===== config.mk =====
export PLATFORM = ihp-sg13g2
export DESIGN_NAME = irda_rx_deserializer_flat
export DESIGN_NICKNAME = d
export VERILOG_FILES = /design/src/rtl/irda_rx_deserializer_pkg.sv /design/src/rtl/irda_rx_deserializer_if.sv /design/src/rtl/irda_rx_deserializer_tick_gen.sv /design/src/rtl/irda_rx_deserializer.sv /design/src/flat_wrapper.sv
export SDC_FILE = /design/constraint.sdc
export NUM_CORES = 1
export LEC_CHECK = 0
export ABC_AREA = 0
export BUFFER_PORTS_ARGS = -buffer_cell sg13g2_buf_2
export CAP_MARGIN = 20
export CORE_MARGIN = 35
export CORE_UTILIZATION = 48
export DETAILED_ROUTE_END_ITERATION = 16
export PLACE_DENSITY = 0.7
export SLEW_MARGIN = 20
export SYNTH_ARGS = -nofsm -noshare
export SYNTH_HDL_FRONTEND = slang
export SYNTH_SLANG_ARGS = --single-unit

===== constraint.sdc =====
create_clock -name clk -period 1.55 [get_ports clk]
set_input_delay 0.31 -clock clk [delete_from_list [all_inputs] [get_ports clk]]
set_output_delay 0.31 -clock clk [all_outputs]
set_load 0.005 [all_outputs]

===== src/rtl/irda_rx_deserializer_pkg.sv =====
// irda_pkg: shared FSM states and frame constants for the IrDA SIR receiver
package irda_pkg;
  typedef enum logic [1:0] {IDLE, START, DATA, STOP} state_t;
  localparam int OVERSAMPLE = 16;
  localparam int DATA_BITS = 8;
  localparam int NIBBLE_W = 4;
endpackage


===== src/rtl/irda_rx_deserializer_if.sv =====
// irda_rx_deserializer_if: raw IR input plus decoded byte/nibble outputs
interface irda_rx_deserializer_if;
  import irda_pkg::*;
  logic ir_rxd;
  logic [DATA_BITS-1:0] rx_byte;
  logic rx_valid;
  logic frame_err;
  logic [NIBBLE_W-1:0] hex_hi;
  logic [NIBBLE_W-1:0] hex_lo;
  logic busy;
  modport master(output ir_rxd, input rx_byte, rx_valid, frame_err, hex_hi, hex_lo, busy);
  modport slave(input ir_rxd, output rx_byte, rx_valid, frame_err, hex_hi, hex_lo, busy);
endinterface


===== src/rtl/irda_rx_deserializer_tick_gen.sv =====
// irda_tick_gen: oversample tick every DIV clocks, restartable by clr
module irda_tick_gen #(
  parameter int DIV = 10
) (
  input  logic clk,
  input  logic rst,
  input  logic clr,
  output logic tick
);
  localparam int W = $clog2(DIV);
  logic [W-1:0] cnt;
  assign tick = (cnt == W'(DIV - 1)) && !clr;
  // wrap after DIV-1, or restart so the next tick lands DIV clocks after clr
  always_ff @(posedge clk or posedge rst)
    if (rst) cnt <= '0;
    else cnt <= (clr || tick) ? '0 : cnt + 1'b1;
endmodule


===== src/rtl/irda_rx_deserializer.sv =====
// irda_rx_deserializer: IrDA SIR 8N1 receiver feeding two nibble decoders; optional IRDA_RX_GLITCH_FILTER_EN
module irda_rx_deserializer
  import irda_pkg::*;
#(
  parameter int CLK_HZ = 50000000,
  parameter int BAUD = 9600,
  parameter int SYNC_STAGES = 2,
  parameter int MIN_PULSE_CYCLES = 4
) (
  input logic clk,
  input logic rst,
  irda_rx_deserializer_if.slave bus
);
  localparam int DIV = CLK_HZ / (BAUD * OVERSAMPLE);
  localparam int SW = $clog2(OVERSAMPLE);
  localparam int IW = $clog2(DATA_BITS);
  state_t state, state_nx;
  logic [SYNC_STAGES-1:0] sync;
  logic synced, pulse, start_ev, tick, win_end, flag, bit_val;
  logic [SW-1:0] sub;
  logic [IW-1:0] idx;
  logic [DATA_BITS-1:0] shift, rx_byte;
  logic [NIBBLE_W-1:0] hex_hi, hex_lo;
  logic rx_valid, frame_err;
  assign synced = sync[SYNC_STAGES-1];
  // synchroniser starts at the idle-high level so reset never fakes an edge
  always_ff @(posedge clk or posedge rst)
    if (rst) sync <= '1;
    else sync <= {sync[SYNC_STAGES-2:0], bus.ir_rxd};
`ifdef IRDA_RX_GLITCH_FILTER_EN
  localparam int LW = $clog2(MIN_PULSE_CYCLES + 1);
  logic [LW-1:0] low_cnt;
  assign pulse = !synced && (low_cnt == LW'(MIN_PULSE_CYCLES - 1));
  // count consecutive low clocks, saturating so one low period fires once
  always_ff @(posedge clk or posedge rst)
    if (rst) low_cnt <= '0;
    else low_cnt <= synced ? '0 : (low_cnt == LW'(MIN_PULSE_CYCLES)) ? low_cnt : low_cnt + 1'b1;
`else
  localparam int unused_min_pulse = MIN_PULSE_CYCLES;
  logic prev;
  assign pulse = prev && !synced;
  // previous synced level for falling-edge detection
  always_ff @(posedge clk or posedge rst)
    if (rst) prev <= 1'b1;
    else prev <= synced;
`endif
  assign start_ev = (state == IDLE) && pulse;
  assign win_end = tick && (sub == SW'(OVERSAMPLE - 1));
  assign bit_val = !(flag || pulse);
  irda_tick_gen #(.DIV(DIV)) u_tick (.clk(clk), .rst(rst), .clr(start_ev), .tick(tick));
  // state register
  always_ff @(posedge clk or posedge rst)
    if (rst) state <= IDLE;
    else state <= state_nx;
  // frame sequencing: start window, eight data windows, one stop window
  always_comb begin
    state_nx = state;
    state_nx = start_ev ? START :
               (state == START && win_end) ? DATA :
               (state == DATA && win_end && idx == IW'(DATA_BITS - 1)) ? STOP :
               (state == STOP && win_end) ? IDLE : state;
  end
  // window counters, pulse flag, shift register and output strobes
  always_ff @(posedge clk or posedge rst)
    if (rst) begin
      sub <= '0;
      idx <= '0;
      flag <= 1'b0;
      shift <= '0;
      rx_byte <= '0;
      hex_hi <= '0;
      hex_lo <= '0;
      rx_valid <= 1'b0;
      frame_err <= 1'b0;
    end else begin
      sub <= (start_ev || win_end) ? '0 : tick ? sub + 1'b1 : sub;
      idx <= (state == START) ? '0 : (state == DATA && win_end) ? idx + 1'b1 : idx;
      flag <= (win_end || state == IDLE) ? 1'b0 : flag || (pulse && (state == DATA || state == STOP));
      if (state == DATA && win_end) shift <= {bit_val, shift[DATA_BITS-1:1]};
      rx_valid <= (state == STOP) && win_end && bit_val;
      frame_err <= (state == STOP) && win_end && !bit_val;
      if (state == STOP && win_end && bit_val) begin
        rx_byte <= shift;
        hex_hi <= shift[DATA_BITS-1:NIBBLE_W];
        hex_lo <= shift[NIBBLE_W-1:0];
      end
    end
  assign bus.rx_byte = rx_byte;
  assign bus.hex_hi = hex_hi;
  assign bus.hex_lo = hex_lo;
  assign bus.rx_valid = rx_valid;
  assign bus.frame_err = frame_err;
  assign bus.busy = state != IDLE;
endmodule


===== src/flat_wrapper.sv =====
// flat-port wrapper written by rule: the top's interface ports become plain ports
module irda_rx_deserializer_flat import irda_pkg::*;
#(
  parameter int CLK_HZ = 50000000,
  parameter int BAUD = 9600,
  parameter int SYNC_STAGES = 2,
  parameter int MIN_PULSE_CYCLES = 4
)
  (clk, rst, bus_ir_rxd, bus_rx_byte, bus_rx_valid, bus_frame_err, bus_hex_hi, bus_hex_lo, bus_busy);
  irda_rx_deserializer_if bus_i ();
  input logic clk;
  input logic rst;
  input wire logic [$bits(bus_i.ir_rxd)-1:0] bus_ir_rxd;
  output wire logic [$bits(bus_i.rx_byte)-1:0] bus_rx_byte;
  output wire logic [$bits(bus_i.rx_valid)-1:0] bus_rx_valid;
  output wire logic [$bits(bus_i.frame_err)-1:0] bus_frame_err;
  output wire logic [$bits(bus_i.hex_hi)-1:0] bus_hex_hi;
  output wire logic [$bits(bus_i.hex_lo)-1:0] bus_hex_lo;
  output wire logic [$bits(bus_i.busy)-1:0] bus_busy;
  assign bus_i.ir_rxd = bus_ir_rxd;
  assign bus_rx_byte = bus_i.rx_byte;
  assign bus_rx_valid = bus_i.rx_valid;
  assign bus_frame_err = bus_i.frame_err;
  assign bus_hex_hi = bus_i.hex_hi;
  assign bus_hex_lo = bus_i.hex_lo;
  assign bus_busy = bus_i.busy;
  irda_rx_deserializer #(.CLK_HZ(CLK_HZ), .BAUD(BAUD), .SYNC_STAGES(SYNC_STAGES), .MIN_PULSE_CYCLES(MIN_PULSE_CYCLES)) u_core (.clk(clk), .rst(rst), .bus(bus_i));
endmodule

==> results.txt, run 1 <==
The DRC marker count from the first detailed-route iteration came out at 56. The width of the chip works out to 152 um. The logs give 0 for the initial antenna violation count and 0.201 for the part of the power in the clock network.

Setup repair after global routing left no endpoint under its margin. The total congestion overflow came out at 0. The summed negative setup slack over all endpoints was 0 ns.

The wire length of the first global-routing pass is 7730 um, and the register-to-register path setup slack is 0.23 ns. The tightest slew margin relative to the limit is 0.908, and the post-synth net total is 158. The part of the total power dissipated in sequential elements is 0.733, and the sequential cell area is 1960 sq um.

The switching component of the power was 0.343 mW. TritonCTS built the clock tree. In this run the most critical hold path is launched from bus_ir_rxd.

The clock slew seen by the registers of the worst setup and hold paths is 0.04 ns. At the worst endpoint, the required time is 1.66 ns. Via count of the first global-routing pass: 1148. For the worst-skew pair, the clock arrives at the later sink with an insertion delay of 0.22 ns. The run finished with clean final reports. The area growth from synthesis to layout is 9.03%. The logs give 22 for the I/O pin total and 0 for the total of max-cap violations.

Cell area after layout: 3480 sq um. After synthesis, the cell types taking the most area are sg13g2_dfrbpq_1 (61%), sg13g2_mux2_1 (9.7%), sg13g2_nor2_1 (4.1%). The worst-case clock buffer depth came out at 2.

The critical path is of the reg2reg type. The first-pass detailed-route iteration total was 4; the number of nets with antenna violations after detailed routing was 0. The switching share of total power came out at 0.162.

The tools report the total leakage power as 183 nW. In this run, placement finished with an instance count of 174. The finished layout holds 183 standard cells, fillers aside. The number of max-fanout violations in the final report is 0, and the number of input and output port buffers inserted is 21. The startpoint identified for the worst register-to-register timing path is u_core.u_tick.cnt[4]$_DFF_PP0_.

Tap insertion was completed with 0 tapcells. The hold violation total from the final report was 0; the number of sinks driven by the clock tree was 40. The multi-input combinational cells in the finished layout cover a total of 1080 sq um.

The H-tree generated during clock tree synthesis spans 3 levels. Nature of the critical path startpoint: a register. Site row count: 20.

The tools report the number of antenna cells inserted as 0. The wire-length estimate of the detail-placed layout is 3740 um. The run gives 4340 uV as the largest voltage drop on the vdd net. Before CTS, the worst setup slack after placement is 0.242 ns. The count of cells along the worst hold path was 2.

The number of cell instances on the worst register-to-register path works out to 5. For the final weighted congestion of routability-driven global placement, the log shows 0.497. In this run the clock root is driven by a sg13g2_buf_4. The worst hold path terminates at u_core.sync[0]$_DFF_PP1_. Synthesis warning total: 1. The summed instance area of the synthesized netlist was 3200 sq um; the top cell type's share of synthesized area was 0.613. The synthesized area per cell was 20.6 sq um. For the area inside the core boundary, the log shows 6130 sq um. For the final layout net count, the log shows 188. The type of the worst min-delay path is in2reg.

At the worst endpoint, the arrival time is 1.43 ns. The logs give 23000 sq um for the floorplan die area and 0 for the count of final setup violators. For this run, design rule violations remaining after detail routing come to 0.

For the proportion of power drawn by combinational gates, the log shows 0.066. The maximum fanout encountered on the critical timing path is 8. Fill cells in the final layout number 325.

Via count normalized by instance count: 6.10. The die is 152 um tall. The number of hold-repair buffers added at the cts stage came out at 0. After clock tree synthesis, the setup repair step added 0 buffers. The maximum frequency from static timing analysis was 758 MHz.

The final clock skew was 0.00197 ns. After detailed routing, the total wire length is 4930 um. The final period utilization is 0.851.

The starting utilization of the core area was 0.521; the share of final-layout standard cells stronger than drive strength 1 was 0.180. In this run the cell area measured after placement is 3350 sq um. The routed design could run at a clock period as short as 1.32 ns. For the total global routing track utilization, the log shows 0.0307. Counting flops and latches in the post-synthesis netlist gives 40.

In the post-route analysis, the smallest setup slack over all paths is 0.230 ns. The wire length per cell was 26.9 um. The number of slew-limit violations in the final report came out at 0.

The sort of element at the end of the critical path was a register. The cell internal power dissipation came out at 1.78 mW. The power consumption is 2.12 mW, and the largest net degree at the start of global routing is 9. Via count of the routed design: 1117. The transition time at the pin with the least slew margin was 0.230 ns. The cell count after synthesis came out at 155. The largest total area in the synthesized netlist belongs to sg13g2_dfrbpq_1.

The count of cell types in the netlist was 24; the total power divided by cell area was 608 nW/um^2. Post-cts sizing count: 0. In this run the critical register-to-register path is captured at u_core.bus.rx_byte[3]$_DFFE_PP0P_. Clock tree synthesis inserted a total of 9 buffers. The sequential cell area fraction in the yosys report came out at 0.613.
## registers in the layout, indices dropped and copies added (netlist names)
register	count
u_core.bus.frame_err	1
u_core.bus.hex_lo	3
u_core.bus.rx_byte	5
u_core.bus.rx_valid	1
u_core.flag	1
u_core.idx	3
u_core.prev	1
u_core.shift	8
u_core.state	2
u_core.sub	4
u_core.sync	2
u_core.u_tick.cnt	9
## layer usage
metal / global-route usage / routed length [um]
Metal5: 0 / 0
Metal4: 0 / 99
Metal3: 0.0472 / 2070
Metal2: 0.0787 / 2760
## critical path: stages, from the launching register on
cell and delay [ns]:
sg13g2_dfrbpq_1 0.21, sg13g2_nor4_2 0.21, sg13g2_nand3_1 0.19, sg13g2_or3_1 0.21, sg13g2_buf_1 0.19, sg13g2_mux2_1 0.18
## worst max-delay path by stage
stage                              startpoint  slack [ns]  depth (start not counted)                                 to
6_report       u_core.u_tick.cnt[4]$_DFF_PP0_        0.23                          5  u_core.bus.rx_byte[3]$_DFFE_PP0P_
5_1_grt        u_core.u_tick.cnt[4]$_DFF_PP0_        0.15                          5  u_core.bus.rx_byte[3]$_DFFE_PP0P_
4_1_cts        u_core.u_tick.cnt[4]$_DFF_PP0_        0.23                          5  u_core.bus.rx_byte[3]$_DFFE_PP0P_
3_5_place_dp   u_core.u_tick.cnt[4]$_DFF_PP0_        0.24                          5  u_core.bus.rx_byte[3]$_DFFE_PP0P_
3_3_place_gp   u_core.u_tick.cnt[4]$_DFF_PP0_        0.29                          5   u_core.bus.hex_lo[1]$_DFFE_PP0P_
2_1_floorplan                             rst        0.34                          1     u_core.bus.frame_err$_DFF_PP0_
## logic make-up after synthesis
family,after synthesis,synth area share
flip-flops,40,0.613
AND/OR/NAND/NOR,56,0.160
XOR/XNOR,11,0.0500
multiplexers,17,0.0965
AO/OA/AOI/OAI,10,0.0306
buffers and inverters,21,0.0500
## power groups by stage
stage                     combinational, mW  clock (mW)  sequential [mW]
after CTS                             0.143       0.443             1.55
final                                 0.140       0.426             1.55
after floorplan                       0.112           0             1.55
after global placement                0.135           0             1.57
after global routing                  0.161       0.477             1.56
after detailed placement              0.141           0             1.57
## cell usage after synthesis
cell	n
sg13g2_dfrbpq_1	40
sg13g2_nor2_1	18
sg13g2_mux2_1	17
sg13g2_buf_1	10
sg13g2_nand2_1	10
sg13g2_inv_1	8
sg13g2_nand3_1	8
sg13g2_xor2_1	8
sg13g2_o21ai_1	4
sg13g2_or3_1	4
sg13g2_a21oi_1	3
sg13g2_and4_1	3
sg13g2_buf_4	3
sg13g2_nand4_1	3
sg13g2_xnor2_1	3
sg13g2_a22oi_1	2
sg13g2_nand2b_1	2
sg13g2_nor3_1	2
sg13g2_or2_1	2
sg13g2_a21o_1	1
sg13g2_and2_1	1
sg13g2_and3_1	1
sg13g2_nor2b_1	1
sg13g2_nor4_2	1
## placed cells by master, fill, tap and decap left out
cell	count
sg13g2_dfrbpq_1	40
sg13g2_buf_2	23
sg13g2_nor2_1	18
sg13g2_mux2_1	17
sg13g2_nand2_1	10
sg13g2_buf_4	9
sg13g2_buf_1	9
sg13g2_nand3_1	8
sg13g2_inv_1	8
sg13g2_xor2_1	8
sg13g2_or3_1	4
sg13g2_o21ai_1	4
sg13g2_and4_1	3
sg13g2_a21oi_1	3
sg13g2_nand4_1	3
sg13g2_xnor2_1	3
sg13g2_nor3_1	2
sg13g2_nand2b_1	2
sg13g2_or2_1	2
sg13g2_a22oi_1	2
sg13g2_nor4_2	1
sg13g2_and3_1	1
sg13g2_a21o_1	1
sg13g2_and2_1	1
sg13g2_nor2b_1	1
## per-stage QoR
| step | util | hold WS, ns |
|---|---|---|
| finish | 0.568 | 0.192 |
| global route | 0.568 | 0.181 |
| CTS | 0.568 | 0.185 |
| detailed placement | 0.547 | 0.185 |
| global placement | 0.547 | 0.184 |
| floorplan | - | 0.184 |
## cell type report
cell class	count	area share
flip-flops and latches	40	0.562
repair buffers	32	0.0786
inverters	8	0.0125
clock buffers	9	0.0375
multi-input cells	94	0.309
Note: power is estimated with default switching activity, not from simulation.
==> inputs of run 2 (changes only) <==
Settings changed: CAP_MARGIN 20 to 40, SYNTH_HIERARCHICAL set to 1.
==> results.txt, run 2 <==
The run finished with clean final reports. The run gives 187 (+7.5%) as the number of cells in the design after placement. The length of routed wiring on Metal2 came out at 3090 um (+12%). By count the netlist is led by sg13g2_dfrbpq_1 (40), sg13g2_mux2_1 (16), sg13g2_buf_1 (10), sg13g2_nand3_1 (10), sg13g2_nor2_1 (7). The tree is rooted in a sg13g2_buf_4.

The area inside the core boundary came out at 6590 sq um (+7.5%). The most used routing layer was Metal2. The run gives 0 (unchanged) as the total congestion overflow.

The total wirelength of the detailed-routed design was 5460 um (+11%). The number of hold-repair buffers added at the cts stage is 0 (unchanged), and the post-detailed-route DRC marker count is 0 (unchanged). The logs give 9 (unchanged) for the number of buffers created by CTS and 1296 (+16%) for the via count of the routed design. The logs give 21 (+5.0%) for the site row count and 3780 sq um (+8.4%) for the cell area after layout.

The final layout net count is 207 (+10%). The transition time at the pin with the least slew margin came out at 0.415 ns (+0.185 ns). The worst setup path is captured at a register. For the depth of the CTS H-tree, the log shows 3 (unchanged). Classification of the worst setup path: reg2reg. The logs give 1.66 ns (about the same) for the required time at the endpoint of the critical path and 3330 sq um (+4.1%) for the summed instance area of the synthesized netlist. The number of slew-limit violations in the final report came out at 0 (unchanged). The tools report the number of nets with antenna violations after detailed routing as 0 (unchanged).

Largest voltage drop on the vdd net: 5120 uV (+18%). Nature of the critical path startpoint: a register. TritonCTS built the clock tree.

The half-perimeter wire length of the detailed placement result was 4140 um (+11%). The run gives 0.505 (-0.0165) as the starting utilization of the core area. The run gives 0 (unchanged) as the inserted tap cell count.

I/O pin total: 22 (unchanged). The most instantiated flip-flop cell in the synthesis netlist is sg13g2_dfrbpq_1. The library cell used most frequently in the layout, excluding fill and tap cells, is sg13g2_dfrbpq_1. The logs give 1327 (+16%) for the via count of the first global-routing pass and 40 (unchanged) for the number of sinks driven by the clock tree. The maximum frequency from static timing analysis came out at 693 MHz (-8.6%). Wire length per cell: 26.1 um (-3.0%). The area growth from synthesis to layout is 13.6%. The tools report the Metal3 usage in global routing as 0.0526 (+0.00536). The run gives 0.835 (-0.0736) as the tightest slew margin relative to the limit. The tools report the power consumption as 2.26 mW (+6.7%). The top cell type's share of synthesized area is 0.589 (-0.0241). The total power divided by cell area is 599 nW/um^2 (-1.6%), and the worst setup slack before clock tree synthesis is 0.0230 ns (-0.219 ns). The run gives 0 ns (unchanged) as the summed negative setup slack over all endpoints.

sg13g2_dfrbpq_1 takes more of the synthesized area than any other cell. The post-synthesis register bit count works out to 40 (unchanged). The largest registers in the layout are u_core/u_tick/cnt: 9 flops, u_core/shift: 8 flops. The worst-case clock buffer depth was 2 (unchanged); the total global routing track utilization was 0.0317 (+0.00103). Ranked by flip-flop count, first place goes to u_core/u_tick/cnt.

The shortest clock period the worst path allows after layout was 1.44 ns (+0.124 ns). Count of cell types in the netlist: 28 (+17%). The tools report the first-pass detailed-route iteration total as 4 (unchanged). The tools report the worst path arrival time as 1.55 ns (+0.12 ns).

The clock slew seen by the registers of the worst setup and hold paths is 0.05 ns (about the same). The final period utilization is 0.932 (+0.0800), and the width of the chip is 153 um (+1.1%). Routing usage on Metal2: 0.0765 (-0.00222). The initial antenna violation count is 0 (unchanged).

Sorting the synthesized cells by area gives the leading types as sg13g2_dfrbpq_1 (59%), sg13g2_mux2_1 (8.7%), sg13g2_nand3_1 (2.7%). Sequential cell area fraction in the yosys report: 0.589 (-0.0241). The run gives 0.182 ns (-0.0101 ns) as the worst hold slack after final layout. Amount of wire on Metal4 after detailed routing: 37 um (-63%). The synthesized area per cell was 20.8 sq um (+0.84%); the height of the die was 153 um (+1.1%). By instance count, the leading cell after synthesis is sg13g2_dfrbpq_1. Filler-free cell count of the finished design: 209 (+14%).

For the floorplan die area, the log shows 23500 sq um (+2.2%). The number of antenna cells inserted was 0 (unchanged); the later-pin clock latency in the skew report was 0.23 ns (about the same). The tools report the post-synth net total as 163 (+3.2%). The logs give 160 (+3.2%) for the synthesized netlist cell count and 0.573 (+0.00503) for the final standard cell utilization of the core.

Largest net degree at the start of global routing: 9 (unchanged). The number of max-fanout violations in the final report came out at 0 (unchanged). The Metal4 track demand over resource was 0 (unchanged).

In the layout the commonest cells are sg13g2_dfrbpq_1 (39), sg13g2_buf_1 (32), sg13g2_buf_2 (23). The slack of the critical path was 0.106 ns (-0.124 ns); the number of input and output port buffers inserted was 21 (unchanged). Final clock skew: 0.00813 ns (+0.00616 ns). The flip-flop count of the largest register after layout was 9 (unchanged). The tools report the total leakage power as 196 nW (+7.1%). The maximum fanout encountered on the critical timing path came out at 8 (unchanged). The wire length of the first global-routing pass came out at 8630 um (+12%). Total length of routed Metal3 wires: 2330 um (+13%). The via count normalized by instance count came out at 6.20 (+1.6%). The hold violation total from the final report was 0 (unchanged); the DRC marker count from the first detailed-route iteration was 91 (+63%). The placement-stage cell area is 3530 sq um (+5.4%). The tools report the total of max-cap violations as 0 (unchanged). The count of final setup violators was 0 (unchanged); the final weighted congestion of routability-driven global placement was 0.492 (-1.1%).

The synthesis warning total is 5 (+4). The path class of the tightest hold or removal check is in2reg. The share of final-layout standard cells stronger than drive strength 1 works out to 0.191 (+0.0111).
==> run 2: changes by cell type after synthesis, sizes merged, moves of 3 or more <==
cell    before  now
a221oi       0    4
nor2        18    7
nand2       10    5
nor2b        1    6
buf         13   16
xor2         8    5
nor3         2    8
==> run 2: logic make-up after synthesis <==
logic type,after synthesis,synth area share
buffers and inverters,22,0.0546
AOI/OAI and AO/OA,15,0.0480
xor gates and xnor gates,10,0.0436
muxes,16,0.0873
and+or+nand+nor,57,0.177
DFF,40,0.589
==> run 2: path summary, 6_finish.rpt <==
path / from / end / slack [ns] / cells past startpoint
max reg2reg: u_core/state[1]$_DFFE_PP0P_ / u_core/bus.hex_hi[1]$_DFFE_PP0P_ / 0.11 / 9
min: bus_ir_rxd / u_core/sync[0]$_DFF_PP1_ / 0.18 / 2
min reg2reg: u_core/sync[0]$_DFF_PP1_ / u_core/sync[1]$_DFF_PP1_ / 0.21 / 0
max in group asynchronous: rst / u_core/bus.rx_byte[3]$_DFFE_PP0P_ / 0.86 / 3
max: u_core/state[1]$_DFFE_PP0P_ / u_core/bus.hex_hi[1]$_DFFE_PP0P_ / 0.11 / 9
min in group asynchronous: rst / u_core/u_tick/cnt[2]$_DFF_PP0_ / 0.39 / 2
==> run 2: routing by layer <==
metal,vias up,part of all wire
Metal5,-,0
Metal4,0,0.0068
Metal3,14,0.43
Metal2,597,0.57
Metal1,685,-
==> run 2: report_power, final <==
group	switching [mW]	total, mW	internal, mW
sequential	0.0523	1.56	1.51
combinational	0.116	0.205	0.0891
clock	0.233	0.497	0.263
==> run 2: cell type report <==
class                           count  area, sq um
Sequential cell                    40         1960
Multi-Input combinational cell     98         1190
Clock buffer                       16          181
Inverter                            6         32.7
Fill cell                         348         2810
Timing Repair Buffer               49          414
==> run 2: critical path: stages (launching register included) <==
cell,delay [ns]
sg13g2_dfrbpq_2,0.21
sg13g2_or2_1,0.12
sg13g2_nor2b_2,0.04
sg13g2_or2_1,0.12
sg13g2_nor4_2,0.12
sg13g2_nand4_1,0.17
sg13g2_buf_1,0.11
sg13g2_nor4_2,0.16
sg13g2_buf_8,0.14
sg13g2_mux2_1,0.16
==> run 2: repair_timing <==
item	CTS	global route
setup buffers	0	6
resized for setup	0	4
endpoints found under the setup margin	0	17
==> inputs of run 3 (changes only) <==
Settings changed: CORE_MARGIN 35 to 24.
==> results.txt, run 3 (synthesis gave the netlist of run 2 again) <==
Area growth from synthesis to layout: 13.6% (about the same). Setup repair after global routing left no endpoint under its margin. The wire length per cell works out to 24.5 um (-6.1%). The logs give 1.66 ns (about the same) for the required time at the endpoint of the critical path and 0 (unchanged) for the number of nets with antenna violations after detailed routing.

The shortest clock period the worst path allows after layout was 1.44 ns (-0.00335 ns). The number of input and output port buffers inserted came out at 21 (unchanged). The cell internal power dissipation came out at 1.86 mW (about the same). The switching component of the power is 0.395 mW (-1.8%). The worst min-delay path startpoint is bus_ir_rxd.

The transition time at the pin with the least slew margin was 0.377 ns (-0.0380 ns). For the via count of the first global-routing pass, the log shows 1238 (-6.7%). The site row count is 21 (unchanged). The floorplan die area is 17200 sq um (-27%). The hold violation total from the final report came out at 0 (unchanged). The final clock skew was 0.00450 ns (-0.00363 ns).

The logs give 22 (unchanged) for the I/O pin total and 0 (unchanged) for the total of max-cap violations. The logs give 0.0414 (+0.00974) for the total global routing track utilization and 0.691 (about the same) for the part of the total power dissipated in sequential elements. The width of the chip came out at 131 um (-14%). The tightest slew margin relative to the limit is 0.850 (+0.0152).

The area inside the core boundary is 6590 sq um (unchanged), and the placement-stage cell area is 3530 sq um (unchanged). The run gives 0 (unchanged) as the total congestion overflow. The tools report the number of slew-limit violations in the final report as 0 (unchanged). The post-detailed-route DRC marker count is 0 (unchanged), and the half-perimeter wire length of the detailed placement result is 3900 um (-5.9%). The summed negative setup slack over all endpoints came out at 0 ns (unchanged). The tools report the first-pass detailed-route iteration total as 4 (unchanged).

The root buffer cell chosen for the clock tree is sg13g2_buf_4. The sort of element at the end of the critical path is a register. Height of the die: 131 um (-14%). For the starting utilization of the core area, the log shows 0.505 (unchanged). The run gives 5080 um (-7.0%) as the total wirelength of the detailed-routed design.

For the cell area after layout, the log shows 3780 sq um (about the same). The startpoint identified for the worst register-to-register timing path is u_core/state[1]$_DFFE_PP0P_. For the worst path arrival time, the log shows 1.55 ns (about the same). The proportion of power drawn by combinational gates is 0.092 (about the same), and the number of buffers created by CTS is 9 (unchanged). The tools report the later-pin clock latency in the skew report as 0.22 ns (about the same).

The tools report the largest voltage drop on the vdd net as 4650 uV (-9.2%). The final period utilization is 0.929 (-0.00216). The count of final setup violators came out at 0 (unchanged). The run gives 3 (unchanged) as the depth of the CTS H-tree. The logs give 0 (unchanged) for the inserted tap cell count and 1279 (-1.3%) for the via count of the routed design. The commonest non-fill, non-tap cell in the layout was sg13g2_dfrbpq_1. For the part of the power in the clock network, the log shows 0.218 (-0.002). The classification of the worst setup path is reg2reg. For the largest net degree at the start of global routing, the log shows 9 (unchanged). The nature of the critical path startpoint was a register. The tools report the sequential cell area as 1960 sq um (unchanged). Clock slew seen by the registers of the worst setup and hold paths: 0.04 ns (about the same). The share of final-layout standard cells stronger than drive strength 1 was 0.198 (+0.00668); the filler-free cell count of the finished design was 207 (-0.96%). The flip-flop count of the largest register after layout was 9 (unchanged); the worst setup slack before clock tree synthesis was 0.0443 ns (+0.0213 ns). Maximum frequency from static timing analysis: 694 MHz (+0.23%). Register-to-register path setup slack: 0.11 ns (about the same). TritonCTS built the clock tree. The maximum fanout encountered on the critical timing path came out at 8 (unchanged).

For the number of fill cells in the layout, the log shows 339 (-2.6%). The tightest min-delay check is of the in2reg type. The worst-case clock buffer depth came out at 2 (unchanged). The flow ran to the end, and the final reports show no timing, DRC or antenna violations. The number of cell instances on the worst register-to-register path was 8 (-1); the initial antenna violation count was 0 (unchanged). The register bank with the most flops is u_core/u_tick/cnt. The logs give 197 nW (+0.42%) for the total leakage power and 187 (unchanged) for the number of cells in the design after placement. Via count normalized by instance count: 6.18 (-0.36%).

The DRC marker count from the first detailed-route iteration came out at 189 (+110%). The top cell types in the final layout, fill and taps aside, are sg13g2_dfrbpq_1 (39), sg13g2_buf_1 (30), sg13g2_buf_2 (22). For the wire length of the first global-routing pass, the log shows 8010 um (-7.1%). The number of sinks driven by the clock tree was 40 (unchanged).

The total power divided by cell area was 596 nW/um^2 (-0.37%); the count of cells along the worst hold path was 2 (unchanged). The final layout net count came out at 205 (-0.97%). For hold timing, the worst endpoint is u_core/sync[0]$_DFF_PP1_. The run gives 1190 sq um (+0.15%) as the total area of multi-input combinational cells. Slack of the critical path: 0.109 ns (+0.00335 ns). The number of hold-repair buffers added at the cts stage came out at 0 (unchanged). The endpoint identified for the worst register-to-register timing path is u_core/state[0]$_DFFE_PP0P_. The run gives 0 (unchanged) as the number of antenna cells inserted. The run gives 0.518 (+5.2%) as the final weighted congestion of routability-driven global placement.

Switching share of total power: 0.175 (-0.00259). The largest registers in the layout are u_core/u_tick/cnt: 9 flops, u_core/shift: 8 flops. The tools report the number of max-fanout violations in the final report as 0 (unchanged).
## run 3: cell count changes in the layout (fill, tap and decap cells not counted), sizes merged
cell and delta:
buf -2
## run 3: final cells by class
class                           instances  share of cell area
Inverter                                6             0.00864
Timing Repair Buffer                   47               0.109
Clock buffer                           16              0.0480
Sequential cell                        40               0.519
Multi-Input combinational cell         98               0.315
## run 3: how the worst max path moves through the flow
stage / slack, ns / to / from
floorplan: -0.15 / u_core/shift[7]$_DFFE_PP0P_ / u_core/state[1]$_DFFE_PP0P_
global placement: 0.11 / u_core/bus.hex_hi[1]$_DFFE_PP0P_ / u_core/state[1]$_DFFE_PP0P_
detailed placement: 0.04 / u_core/bus.hex_hi[2]$_DFFE_PP0P_ / u_core/state[1]$_DFFE_PP0P_
CTS: 0.03 / u_core/bus.rx_byte[3]$_DFFE_PP0P_ / u_core/state[1]$_DFFE_PP0P_
global route: 0.003 / u_core/bus.hex_lo[1]$_DFFE_PP0P_ / u_core/u_tick/cnt[4]$_DFF_PP0_
finish: 0.11 / u_core/state[0]$_DFFE_PP0P_ / u_core/state[1]$_DFFE_PP0P_
## run 3: power by group through the flow
| stage | logic [mW] | clock network (mW) | registers, mW |
|---|---|---|---|
| after floorplan | 0.139 | 0 | 1.57 |
| after global placement | 0.184 | 0 | 1.57 |
| after detailed placement | 0.204 | 0 | 1.57 |
| after CTS | 0.205 | 0.505 | 1.56 |
| after global routing | 0.226 | 0.543 | 1.57 |
| final | 0.207 | 0.490 | 1.56 |
## run 3: what timing repair did
| action | in CTS | in global routing |
|---|---|---|
| setup buffers | 0 | 4 |
| endpoints found under the hold margin | 0 | 0 |
| setup endpoints to repair | 0 | 20 |
| resized for setup | 0 | 7 |
## run 3: metrics by stage
stage           util  hold slack [ns]  power (mW)
2_1_floorplan      -            0.184        1.71
3_3_place_gp   0.536            0.186        1.75
3_5_place_dp   0.536            0.188        1.78
4_1_cts        0.564            0.185        2.27
5_1_grt        0.573            0.171        2.34
6_report       0.573            0.189        2.25
## run 3: critical path, stage by stage, from the launching register on
cell             delay [ns]
sg13g2_dfrbpq_2        0.21
sg13g2_or2_1           0.11
sg13g2_nor2b_2         0.04
sg13g2_or2_1           0.13
sg13g2_nor4_2          0.11
sg13g2_buf_1           0.18
sg13g2_and4_2          0.30
sg13g2_a21oi_1         0.09
sg13g2_or3_1           0.14
## run 3: layer usage
layer	GRT usage	up-vias	wire length, um
Metal2	0.113	567	2870
Metal3	0.0586	34	2040
Metal4	0.000793	0	160
Metal5	0	-	0
Metal1	-	678	-
